### config.mk
export PLATFORM = ihp-sg13g2
export DESIGN_NAME = fwd_operand_unit
export DESIGN_NICKNAME = d
export VERILOG_FILES = /design/src/rtl/cpu_types_pkg.sv /design/src/rtl/fwd_src_sel.sv /design/src/rtl/fwd_operand_unit.sv
export SDC_FILE = /design/constraint.sdc
export NUM_CORES = 1
export LEC_CHECK = 0
export BUFFER_PORTS_ARGS = -buffer_cell sg13g2_buf_2
export CORE_ASPECT_RATIO = 0.9
export CORE_MARGIN = 22
export CORE_UTILIZATION = 49
export CTS_CLUSTER_SIZE = 4
export DETAILED_ROUTE_END_ITERATION = 7
export PLACE_DENSITY_LB_ADDON = 0.2
export RECOVER_POWER = 50
export SLEW_MARGIN = 20
export SYNTH_ARGS = -nofsm -noshare
export SYNTH_HDL_FRONTEND = slang
export SYNTH_HIERARCHICAL = 1
export SYNTH_SLANG_ARGS = --single-unit
### constraint.sdc
create_clock -name CLK -period 1.5 [get_ports CLK]
set_input_delay 0.225 -clock CLK [delete_from_list [all_inputs] [get_ports CLK]]
set_output_delay 0.225 -clock CLK [all_outputs]
set_load 0.005 [all_outputs]
### src/rtl/cpu_types_pkg.sv
// Shared types for the operand-forwarding slice: FSM states, forward-source
// selects and the saturating statistics increment.
package cpu_types_pkg;

  typedef enum logic [1:0] {
    RUN,
    LDSTALL,
    HOLD
  } fwd_state_e;

  typedef enum logic [1:0] {
    FWD_RF,
    FWD_MEM,
    FWD_WB,
    FWD_ZERO
  } fwd_sel_e;

  localparam int unsigned STAT_W = 16;

  function automatic logic [STAT_W-1:0] sat_inc(input logic [STAT_W-1:0] v);
    return (v == '1) ? v : v + 1'b1;
  endfunction

endpackage

### src/rtl/fwd_src_sel.sv
// Per-operand forward-source select and load-use hit detection.
module fwd_src_sel
  import cpu_types_pkg::*;
#(
  parameter int unsigned REG_AW = 5
) (
  input  logic [REG_AW-1:0] rs,
  input  logic              mem_wen,
  input  logic [REG_AW-1:0] mem_wsel,
  input  logic              mem_load,
  input  logic              wb_wen,
  input  logic [REG_AW-1:0] wb_wsel,
  output fwd_sel_e          sel,
  output logic              load_hit
);

  logic mem_hit;
  logic wb_hit;

  always_comb begin
    mem_hit = mem_wen && (mem_wsel == rs);
    wb_hit  = wb_wen && (wb_wsel == rs);
    // A load in EX/MEM has no data yet; fall through to older stages.
    if (rs == '0) begin
      sel = FWD_ZERO;
    end else if (mem_hit && !mem_load) begin
      sel = FWD_MEM;
    end else if (wb_hit) begin
      sel = FWD_WB;
    end else begin
      sel = FWD_RF;
    end
    load_hit = (rs != '0) && mem_hit && mem_load;
  end

endmodule

### src/rtl/fwd_operand_unit.sv
// Operand forwarding unit with load-use stall FSM and output skid register.
// Optional statistics counters are enabled by defining FWD_STATS_EN.
module fwd_operand_unit
  import cpu_types_pkg::*;
#(
  parameter int unsigned WIDTH   = 32,
  parameter int unsigned NUM_SRC = 2,
  parameter int unsigned REG_AW  = 5
) (
  input  logic                            CLK,
  input  logic                            nRST,
  input  logic                            ex_valid,
  output logic                            ex_ready,
  input  logic [NUM_SRC-1:0][REG_AW-1:0]  ex_rs,
  input  logic [NUM_SRC-1:0][WIDTH-1:0]   ex_rdat,
  input  logic                            mem_wen,
  input  logic [REG_AW-1:0]               mem_wsel,
  input  logic                            mem_load,
  input  logic [WIDTH-1:0]                mem_dat,
  input  logic                            wb_wen,
  input  logic [REG_AW-1:0]               wb_wsel,
  input  logic [WIDTH-1:0]                wb_dat,
  output logic                            op_valid,
  input  logic                            op_ready,
  output logic [NUM_SRC-1:0][WIDTH-1:0]   op_dat,
  output logic                            stall
`ifdef FWD_STATS_EN
  ,
  output logic [STAT_W-1:0]               stat_stall,
  output logic [STAT_W-1:0]               stat_fwd_mem,
  output logic [STAT_W-1:0]               stat_fwd_wb
`endif
);

  fwd_sel_e                      sel [NUM_SRC];
  logic [NUM_SRC-1:0]            load_hit;
  logic [NUM_SRC-1:0][WIDTH-1:0] sel_dat;

  fwd_state_e                    state_q, state_d;
  logic                          op_valid_q, op_valid_d;
  logic [NUM_SRC-1:0][WIDTH-1:0] op_dat_q, op_dat_d;

  logic hazard;
  logic capture;

  for (genvar g = 0; g < NUM_SRC; g++) begin : g_src
    fwd_src_sel #(
      .REG_AW (REG_AW)
    ) u_sel (
      .rs       (ex_rs[g]),
      .mem_wen  (mem_wen),
      .mem_wsel (mem_wsel),
      .mem_load (mem_load),
      .wb_wen   (wb_wen),
      .wb_wsel  (wb_wsel),
      .sel      (sel[g]),
      .load_hit (load_hit[g])
    );
  end

  always_comb begin
    for (int unsigned i = 0; i < NUM_SRC; i++) begin
      case (sel[i])
        FWD_MEM:  sel_dat[i] = mem_dat;
        FWD_WB:   sel_dat[i] = wb_dat;
        FWD_ZERO: sel_dat[i] = '0;
        default:  sel_dat[i] = ex_rdat[i];
      endcase
    end
  end

  always_comb begin
    hazard   = ex_valid && (|load_hit);
    stall    = (state_q == RUN) && hazard;
    ex_ready = !stall && (!op_valid_q || op_ready);
    capture  = ex_valid && ex_ready;
    op_valid = op_valid_q;
    op_dat   = op_dat_q;
  end

  always_comb begin
    state_d = state_q;
    case (state_q)
      RUN: begin
        if (hazard) begin
          state_d = LDSTALL;
        end else if (op_valid_q && !op_ready && ex_valid) begin
          state_d = HOLD;
        end
      end
      // One bubble suffices: the load result is in MEM/WB next cycle.
      LDSTALL: state_d = RUN;
      HOLD:    if (op_ready) state_d = RUN;
      default: state_d = RUN;
    endcase

    op_valid_d = capture ? 1'b1 : (op_ready ? 1'b0 : op_valid_q);
    op_dat_d   = capture ? sel_dat : op_dat_q;
  end

  always_ff @(posedge CLK or negedge nRST) begin
    if (!nRST) begin
      state_q    <= RUN;
      op_valid_q <= 1'b0;
      op_dat_q   <= '0;
    end else begin
      state_q    <= state_d;
      op_valid_q <= op_valid_d;
      op_dat_q   <= op_dat_d;
    end
  end

`ifdef FWD_STATS_EN
  logic [STAT_W-1:0] stat_stall_q, stat_stall_d;
  logic [STAT_W-1:0] stat_mem_q, stat_mem_d;
  logic [STAT_W-1:0] stat_wb_q, stat_wb_d;
  logic              any_mem, any_wb;

  always_comb begin
    any_mem = 1'b0;
    any_wb  = 1'b0;
    for (int unsigned i = 0; i < NUM_SRC; i++) begin
      if (sel[i] == FWD_MEM) any_mem = 1'b1;
      if (sel[i] == FWD_WB)  any_wb  = 1'b1;
    end
    stat_stall_d = stall ? sat_inc(stat_stall_q) : stat_stall_q;
    stat_mem_d   = (capture && any_mem) ? sat_inc(stat_mem_q) : stat_mem_q;
    stat_wb_d    = (capture && any_wb) ? sat_inc(stat_wb_q) : stat_wb_q;
  end

  always_ff @(posedge CLK or negedge nRST) begin
    if (!nRST) begin
      stat_stall_q <= '0;
      stat_mem_q   <= '0;
      stat_wb_q    <= '0;
    end else begin
      stat_stall_q <= stat_stall_d;
      stat_mem_q   <= stat_mem_d;
      stat_wb_q    <= stat_wb_d;
    end
  end

  always_comb begin
    stat_stall   = stat_stall_q;
    stat_fwd_mem = stat_mem_q;
    stat_fwd_wb  = stat_wb_q;
  end
`endif

endmodule

==> run metrics, run 1 <==
Placed Area=0.0105 mm2; Final Max Slew Viols=0; Req. time, crit path=1.27 ns; die span in y=163 um; Net Sw Frac=0.212; clock skew=0.00287 ns; Clock Sinks=67; Placeable Area=0.0154 mm2; CP max stage cell=nand4_1; share of cells above drive strength 1=0.426; maximum VDD drop=6540 uV; IO Pins=222; CTS HTree Levels=4; # DRC=0; CTS max path bufs=2; synthesized cell area=0.00769 mm2; Worst EP arrival=1.21 ns; Clock Latency Late Sink=0.33 ns; max-fanout violation count=1; Final Util=0.718; commonest cells after routing, fill and taps aside=194 x buf_2, 90 x buf_1, 67 x dfrbpq_1, 65 x nor2_1; average size of a mapped cell=18.3 um2; Internal=4050 uW; Remaining Overflow, GRT=0; Distinct cells, synth=26; Final setup viols=0; area delta synth->final=43.9%; Vias=4349; Finished Layout Cells=739; number of global-route vias before repair=4666; largest net degree at the start of global routing=17; # port buffers=221; WL final=22.4 mm; max cap viols=0; CTS root buffer=buf_4; most common cell after layout, fill and taps aside=buf_2; final worst path period need=1.44 ns; crit-path most repeated cell=nor4_2; post-layout instance area=0.0111 mm2; initial drt markers=250; WL per Instance=30.4 um; Initial Util=0.499; Mapped Cells=420; Final nets=883; hold_buf cts=0; post-placement cell count=710; via/cell ratio=5.88; Leakage Power=0.367 uW; Die Wd=176 um; Worst Hold Class=in2reg; CP peak stage delay=0.21 ns; DPL Wire Length=18.9 mm; register bit count reported by yosys=67; cell area power density=464 mW/mm2; crit path cell chain=buf_8, xnor2_1, nand4_1, nor4_2, nor2_2, nor4_2, nor2b_1, buf_2; Antenna Cells=0; crit share post-route=0.957; Syn. warnings=5; failing checks=max-fanout violations; worst path bufs/invs=2; Slew HR=0.911; Synth Net Count=575; gr usage total=0.105; FILL cells=733; final hold vios=0; sequential power share=0.539; Fmax=697 MHz; status=finished, violations left; initial antenna violation count=0; clock transition at the registers of the reported paths=0.03 ns; clock power share=0.264; GP Congestion=0.632; crit end category=output port; CP Class=in2out; CP delay by family, top=simple AND/OR/NAND/NOR gates; clock buffers created by TritonCTS=17; P_sw=1090 uW; setup_tns=0 ns; CTS tree=built; number of routed nets with antenna violations=0; Logic pwr share=0.197; Worst Setup Start Kind=primary input; global-route wire length before repair=33.5 mm; num rows=31; worst-margin pin slew=0.223 ns; sequential element share of the synthesized area=0.427; DRT Pass-1 Iters=4; num tapcells=0; area of the die=0.0287 mm2; crit path max fanout=3
repair_timing:
item                       in CTS  in global routing
pin swaps                       0                 14
gates resized for setup         2                 14
setup endpoints to repair       2                  2
setup buffers                   0                  2
power by group through the flow:
stage               Combinational (uW)  Clock [uW]  Sequential (uW)
CTS                               1030        1380             2780
global placement                   994           0             2780
detailed placement                1020           0             2790
floorplan                          449           0             2780
global route                      1100        1460             2790
finish                            1010        1350             2770
layout make-up:
cell class                 count  area, um2  share of cell area
sequential                    67       3280               0.296
clock buffer                  17        392              0.0354
multi-input combinational    310       3880               0.350
inverter                       8       43.5             0.00393
clock inverter                13       70.8             0.00639
timing repair buffer         324       3410               0.308
cell usage after synthesis:
master	instances	area, um2
buf_8	13	307
a22oi_1	64	694
and2_1	1	9.07
nor4_1	8	87.1
a21oi_2	56	813
buf_1	12	87.1
nand2_1	3	21.8
nor3_1	1	9.07
buf_2	8	72.6
nor2_1	66	479
nor2b_1	3	27.2
o21ai_1	3	27.2
xor2_1	8	116
nor2_2	2	21.8
nand4_1	2	21.8
mux2_1	64	1160
nand3_1	2	18.1
buf_4	1	14.5
xnor2_1	12	174
a221oi_1	1	14.5
a21oi_1	9	81.6
or2_1	3	27.2
inv_1	8	43.5
buf_16	1	45.4
dfrbpq_1	67	3280
nor3_2	2	32.7
kinds of logic (layout without fill, tap and decap cells):
family	after synthesis	count (layout)	synth area share
xor+xnor	20	20	0.0378
compound gates	133	133	0.212
buf+inv	43	362	0.0741
mux	64	64	0.151
flops	67	67	0.427
simple gates	93	93	0.0982
sequential cells by signal (all words and copies together), names as in the netlist:
| register | count |
|---|---|
| state_q | 2 |
| op_valid | 1 |
| op_dat | 64 |
stage by stage:
step	hold slack [ns]	total power (uW)	worst slack [ns]
after floorplan	0.261	3230	0.118
after global placement	0.277	3780	-0.159
after detailed placement	0.285	3820	-0.189
after CTS	0.00929	5190	0.00184
after global routing	0.00637	5350	-0.0736
final	0.0245	5140	0.0647
worst paths after layout:
kind | from | to | slack, ns | cells past startpoint
hold / removal | op_ready | state_q[1] | 0.02 | 2
max in group asynchronous | nRST | op_dat[52] | 0.59 | 4
setup / recovery | mem_wsel[3] | ex_ready | 0.06 | 8
setup reg to reg | state_q[1] | op_dat[5] | 0.41 | 6
hold reg to reg | op_dat[11] | op_dat[11] | 0.30 | 2
min in group asynchronous | nRST | op_dat[4] | 0.21 | 1
routing by layer:
layer   GRT usage  routed length, um  vias to the layer above
Metal1          -                  -                     2217
Metal2      0.268              12000                     2019
Metal3      0.164               9810                      111
Metal4    0.00226                672                        2
Metal5          0                  3                        -
Note: power is estimated with default switching activity, not from simulation.
==> run 2: changes to the inputs <==
Settings changed: CORE_UTILIZATION 49 to 44, PLACE_DENSITY from default to 0.81, PLACE_DENSITY_LB_ADDON 0.2 to default.
Clock period 1.5 ns to 1.2 ns, I/O delays scaled along.
==> run 2 against run 1 <==
Design area is 14% higher. Clock-buffer cell count did not move. Highest routed layer is now Metal4. Sequential share of layout area decreased by 3.6 points. Critical endpoint is now op_dat[8]. Clock skew rose by 0.0064 ns. Largest cell class is now buffers. Core utilization up 0.69 points. Die area up 8.4%. Routed wire length up 9.0%. Via count up 3.1%. The run ends with max-fanout violations, negative setup slack unresolved. Non-clock buffer count increased by 6. Final cell count rose by 0.81%.
==> run metrics, run 2 (synthesis gave the netlist of run 1 again) <==
FF/Latch Area=0.00328 mm2 (unchanged); final hold vios=0 (unchanged); unrepaired setup endpoints after global routing=yes; IO Pins=222 (unchanged); multi-input logic area=0.00404 mm2 (was 0.00388 mm2); Fmax=740 MHz; DPL Wire Length=19.1 mm (was 18.9 mm); r2r startpoint=state_q[0] (was state_q[1]); num tapcells=0 (unchanged); most common cell after layout, fill and taps aside=buf_2 (unchanged); CP Class=in2reg (was in2out); Metal4 Routed Length=1.03 mm (was 672 um); Worst Setup Start Kind=primary input (unchanged); Clock Sinks=67 (unchanged); Final nets=889 (was 883); Metal2 WL=12.8 mm (was 12.0 mm); commonest cells after routing, fill and taps aside=223 x buf_2, 67 x dfrbpq_1, 64 x mux2_1, 64 x a22oi_1, 59 x a21oi_2 (was 194 x buf_2, 90 x buf_1, 67 x dfrbpq_1, 65 x nor2_1); Placeable Area=0.0174 mm2 (was 0.0154 mm2); Hold Path Cell Cnt=2 (unchanged); # port buffers=221 (unchanged); clock skew=0.00924 ns (was 0.00287 ns); Leakage Power=0.454 uW (was 0.367 uW); crit end category=register (was output port); CTS tree=built (unchanged); Antenna Cells=0 (unchanged); Clock Latency Late Sink=0.29 ns (was 0.33 ns); FILL cells=728 (was 733); Die Wd=183 um (was 176 um); share of cells above drive strength 1=0.553 (was 0.426); Worst Slack Setup Final=-0.152 ns (was 0.0647 ns); maximum VDD drop=4590 uV (was 6540 uV); failing checks=max-fanout violations, negative setup slack (was max-fanout violations); crit path max fanout=8 (was 3); via/cell ratio=6.02 (was 5.88); Remaining Overflow, GRT=0 (unchanged); num rows=33 (was 31); # DRC=0 (unchanged); area delta synth->final=63.7% (was 43.9%); number of routed nets with antenna violations=0 (unchanged); clock buffers created by TritonCTS=17 (unchanged); clock transition at the registers of the reported paths=0.03 ns (about the same); Worst EP arrival=1.51 ns (was 1.21 ns); gr usage total=0.100 (was 0.105); Final setup viols=66 (was 0); Worst Hold Class=in2reg (unchanged); max FFs per register=64 (unchanged); max cap viols=0 (unchanged); initial drt markers=228 (was 250); CTS HTree Levels=4 (unchanged); wire length on Metal3=10.6 mm (was 9.81 mm); Reg2Reg Depth=8 (was 6); WL per Instance=32.8 um (was 30.4 um); Reg2Reg Setup Slack=0.08 ns (was 0.41 ns); GP Congestion=0.609 (was 0.632); Final Max Slew Viols=0 (unchanged); DRT Pass-1 Iters=4 (unchanged); initial antenna violation count=0 (unchanged); area of the die=0.0311 mm2 (was 0.0287 mm2); final worst path period need=1.35 ns; CP startpoint=wb_wsel[1] (was mem_wsel[3]); HP Start=op_ready (unchanged); largest net degree at the start of global routing=17 (unchanged); Slew HR=0.906 (was 0.911); die span in y=169 um (was 163 um); Initial Util=0.443 (was 0.499); worst-margin pin slew=0.236 ns (was 0.223 ns); setup_tns=-4.09 ns (was 0 ns); status=finished, violations left (unchanged); CTS root buffer=buf_8 (was buf_4); CTS max path bufs=2 (unchanged); Req. time, crit path=1.36 ns (was 1.27 ns); number of global-route vias before repair=4705 (was 4666); WL final=24.5 mm (was 22.4 mm); global-route wire length before repair=34.7 mm (was 33.5 mm); Vias=4484 (was 4349); crit share post-route=1.13; max-fanout violation count=1 (unchanged); cell area power density=620 mW/mm2 (was 464 mW/mm2); Final Util=0.725 (was 0.718)
run 2: what timing repair did:
item                                    4_1_cts  5_1_grt
setup buffers                                11        5
endpoints found under the setup margin       66       66
pin swaps                                   123       56
gates cloned                                  0        0
resized for setup                            83       32
hold buffers                                  0        0
run 2: final timing paths:
| check | to |
|---|---|
| max in group asynchronous | op_dat[8] |
| min in group asynchronous | op_dat[25] |
| max | op_dat[8] |
| min reg2reg | op_dat[55] |
| max reg2reg | op_dat[9] |
| min | state_q[1] |
run 2: routing by layer:
metal | part of all wire | GRT usage | vias to the layer above
Metal3 | 0.43 | 0.156 | 135
Metal1 | - | - | 2224
Metal5 | 0 | 0 | -
Metal4 | 0.042 | 0.00557 | 0
Metal2 | 0.52 | 0.252 | 2125
run 2: per-stage QoR:
| step | hold slack [ns] | total power (uW) | cells | instance area, um2 | worst slack [ns] |
|---|---|---|---|---|---|
| final | 0.0323 | 7810 | 745 | 12600 | -0.152 |
| after global routing | 0.0364 | 8080 | 745 | 12600 | -0.209 |
| after floorplan | 0.238 | 4070 | 420 | 7890 | -0.0683 |
| after CTS | 0.00855 | 7770 | 741 | 12200 | -0.0663 |
| after detailed placement | 0.279 | 4760 | 701 | 10400 | -0.553 |
| after global placement | 0.275 | 4700 | 700 | 10400 | -0.417 |
run 2: worst max-delay path, cell delays in order:
cell	delay, ns
buf_16	0.06
xor2_1	0.11
nor4_2	0.19
nand3_1	0.13
o21ai_1	0.15
buf_8	0.13
buf_4	0.10
buf_16	0.08
mux2_1	0.17
a22oi_1	0.11
a21oi_1	0.09
run 2: cell type report:
cell class	count	share of cell area
Timing Repair Buffer	330	0.350
Multi-Input combinational cell	310	0.321
Sequential cell	67	0.261
Clock buffer	17	0.0595
Clock inverter	13	0.00562
Inverter	8	0.00346
run 2: power breakdown:
group | switching [uW] | internal [uW]
clock network | 814 | 2020
logic | 636 | 843
registers | 142 | 3360
==> run 3: changes to the inputs <==
Settings changed: RECOVER_POWER 50 to 25.
==> run 3 against run 2 <==
The flow still finishes with violations (max-fanout violations, negative setup slack). Non-clock buffer count unchanged. Global-route usage is the same. Worst hold slack about the same.
==> run metrics, run 3 (synthesis gave the netlist of run 1 again) <==
final hold vios=0 (unchanged); via/cell ratio=6.04 (was 6.02); area delta synth->final=63.8% (was 63.7%); Worst Hold Class=in2reg (unchanged); multi-input logic area=0.00404 mm2 (unchanged); maximum VDD drop=4590 uV (about the same); initial drt markers=229 (was 228); FF/Latch Area=0.00328 mm2 (unchanged); num tapcells=0 (unchanged); crit share post-route=1.13 (about the same); sequential power share=0.448 (about the same); global-route wire length before repair=34.7 mm (unchanged); final worst path period need=1.35 ns (about the same); Final Max Slew Viols=0 (unchanged); max-fanout violation count=1 (unchanged); number of global-route vias before repair=4705 (unchanged); area of the die=0.0311 mm2 (unchanged); DPL Wire Length=19.1 mm (unchanged); cell area power density=620 mW/mm2 (about the same); crit-path most repeated cell=buf_16 (unchanged); die span in y=169 um (unchanged); share of cells above drive strength 1=0.556 (was 0.553); largest net degree at the start of global routing=17 (unchanged); Worst Setup Start Kind=primary input (unchanged); hold_buf cts=0 (unchanged); Worst EP arrival=1.51 ns (about the same); commonest cells after routing, fill and taps aside=225 x buf_2, 67 x dfrbpq_1, 64 x mux2_1, 64 x a22oi_1, 59 x a21oi_2 (was 223 x buf_2, 67 x dfrbpq_1, 64 x mux2_1, 64 x a22oi_1, 59 x a21oi_2); CTS HTree Levels=4 (unchanged); Antenna Cells=0 (unchanged); Final Util=0.725 (about the same); max FFs per register=64 (unchanged); unrepaired setup endpoints after global routing=yes (unchanged); initial antenna violation count=0 (unchanged); GP Congestion=0.609 (unchanged); post-layout instance area=0.0126 mm2 (about the same); Fmax=738 MHz (was 740 MHz); Final setup viols=66 (unchanged); WL final=24.5 mm (about the same); Logic pwr share=0.189 (about the same); Final nets=889 (unchanged); CP max stage cell=nor4_2 (unchanged); clock transition at the registers of the reported paths=0.03 ns (about the same); WL per Instance=32.8 um (about the same); Remaining Overflow, GRT=0 (unchanged); Clock Latency Late Sink=0.29 ns (about the same); DRT Pass-1 Iters=5 (was 4); Net Sw Frac=0.204 (about the same); Slew HR=0.909 (was 0.906); # port buffers=221 (unchanged); worst-margin pin slew=0.229 ns (was 0.236 ns); crit path max fanout=8 (unchanged); gr usage total=0.100 (unchanged); P_sw=1590 uW (about the same); failing checks=max-fanout violations, negative setup slack (unchanged); status=finished, violations left (unchanged); Initial Util=0.443 (unchanged); Die Wd=183 um (unchanged); crit end category=register (unchanged); Req. time, crit path=1.36 ns (about the same); FILL cells=726 (was 728); crit path cell chain=buf_16, xor2_1, nor4_2, nand3_1, o21ai_1, buf_8, buf_4, buf_16, mux2_1, a22oi_1, a21oi_1 (unchanged); Vias=4500 (was 4484); Internal=6220 uW (about the same); Placeable Area=0.0174 mm2 (unchanged); IO Pins=222 (unchanged); clock power share=0.363 (about the same); Leakage Power=0.454 uW (about the same); clock buffers created by TritonCTS=17 (unchanged); # DRC=0 (unchanged); Metal4 Routed Length=1.05 mm (was 1.03 mm); Placed Area=0.0104 mm2 (unchanged); CP Class=in2reg (unchanged); CP peak stage delay=0.19 ns (about the same); CTS root buffer=buf_8 (unchanged); clock skew=0.00921 ns (was 0.00924 ns); Worst Slack Setup Final=-0.154 ns (was -0.152 ns); Metal2 WL=12.8 mm (about the same); CTS max path bufs=2 (unchanged); Clock Sinks=67 (unchanged); num rows=33 (unchanged); Place WS=-0.553 ns (unchanged); Reg2Reg Setup Slack=0.08 ns (about the same); number of routed nets with antenna violations=0 (unchanged); most common cell after layout, fill and taps aside=buf_2 (unchanged); wire length on Metal3=10.6 mm (about the same); max cap viols=0 (unchanged); CTS tree=built (unchanged)
[run 3: through the flow]
stage                     hold WS (ns)  TNS [ns]  power (uW)  std cells
after floorplan                  0.238     -4.06        4070        420
after global placement           0.275    -22.51        4700        700
after detailed placement         0.279    -26.71        4760        701
after CTS                      0.00855     -1.26        7770        741
after global routing            0.0364     -8.48        8080        745
final                           0.0321     -4.12        7810        745
[run 3: worst max-delay path, delay by kind of cell]
family,cells,cell delay (ns)
multiplexers,1,0.17
AND/OR/NAND/NOR,2,0.32
XOR/XNOR,1,0.11
AO/OA/AOI/OAI,3,0.35
buffers and inverters,4,0.37
[run 3: worst paths after layout]
check / cells after the start / end / startpoint
min: 2 / state_q[1] / op_ready
min in group asynchronous: 2 / op_dat[22] / nRST
min reg2reg: 2 / op_dat[55] / op_dat[55]
max: 11 / op_dat[8] / wb_wsel[1]
max in group asynchronous: 3 / op_dat[48] / nRST
max reg2reg: 8 / op_dat[9] / state_q[0]
[run 3: area by class of cell]
| class | count | share of cell area |
|---|---|---|
| clock buffers | 17 | 0.0595 |
| flip-flops and latches | 67 | 0.261 |
| inverters | 8 | 0.00346 |
| multi-input cells | 310 | 0.321 |
| repair buffers | 330 | 0.350 |
| clock inverters | 13 | 0.00562 |
[run 3: power groups by stage]
stage	Sequential, uW	Combinational (uW)	Clock [uW]
after global routing	3520	1590	2960
after floorplan	3480	591	0
after CTS	3490	1410	2870
after detailed placement	3500	1260	0
after global placement	3480	1220	0
final	3500	1480	2840
[run 3: metal layers]
layer / GRT usage / share of wire / up-vias
Metal5: 0 / 0 / -
Metal4: 0.00557 / 0.043 / 0
Metal3: 0.156 / 0.43 / 147
Metal2: 0.252 / 0.52 / 2127
Metal1: - / - / 2226
[run 3: what timing repair did]
action,4_1_cts,5_1_grt
setup endpoints to repair,66,66
resized for setup,83,32
setup buffers,11,5
pin swaps,123,56
cloned,0,0
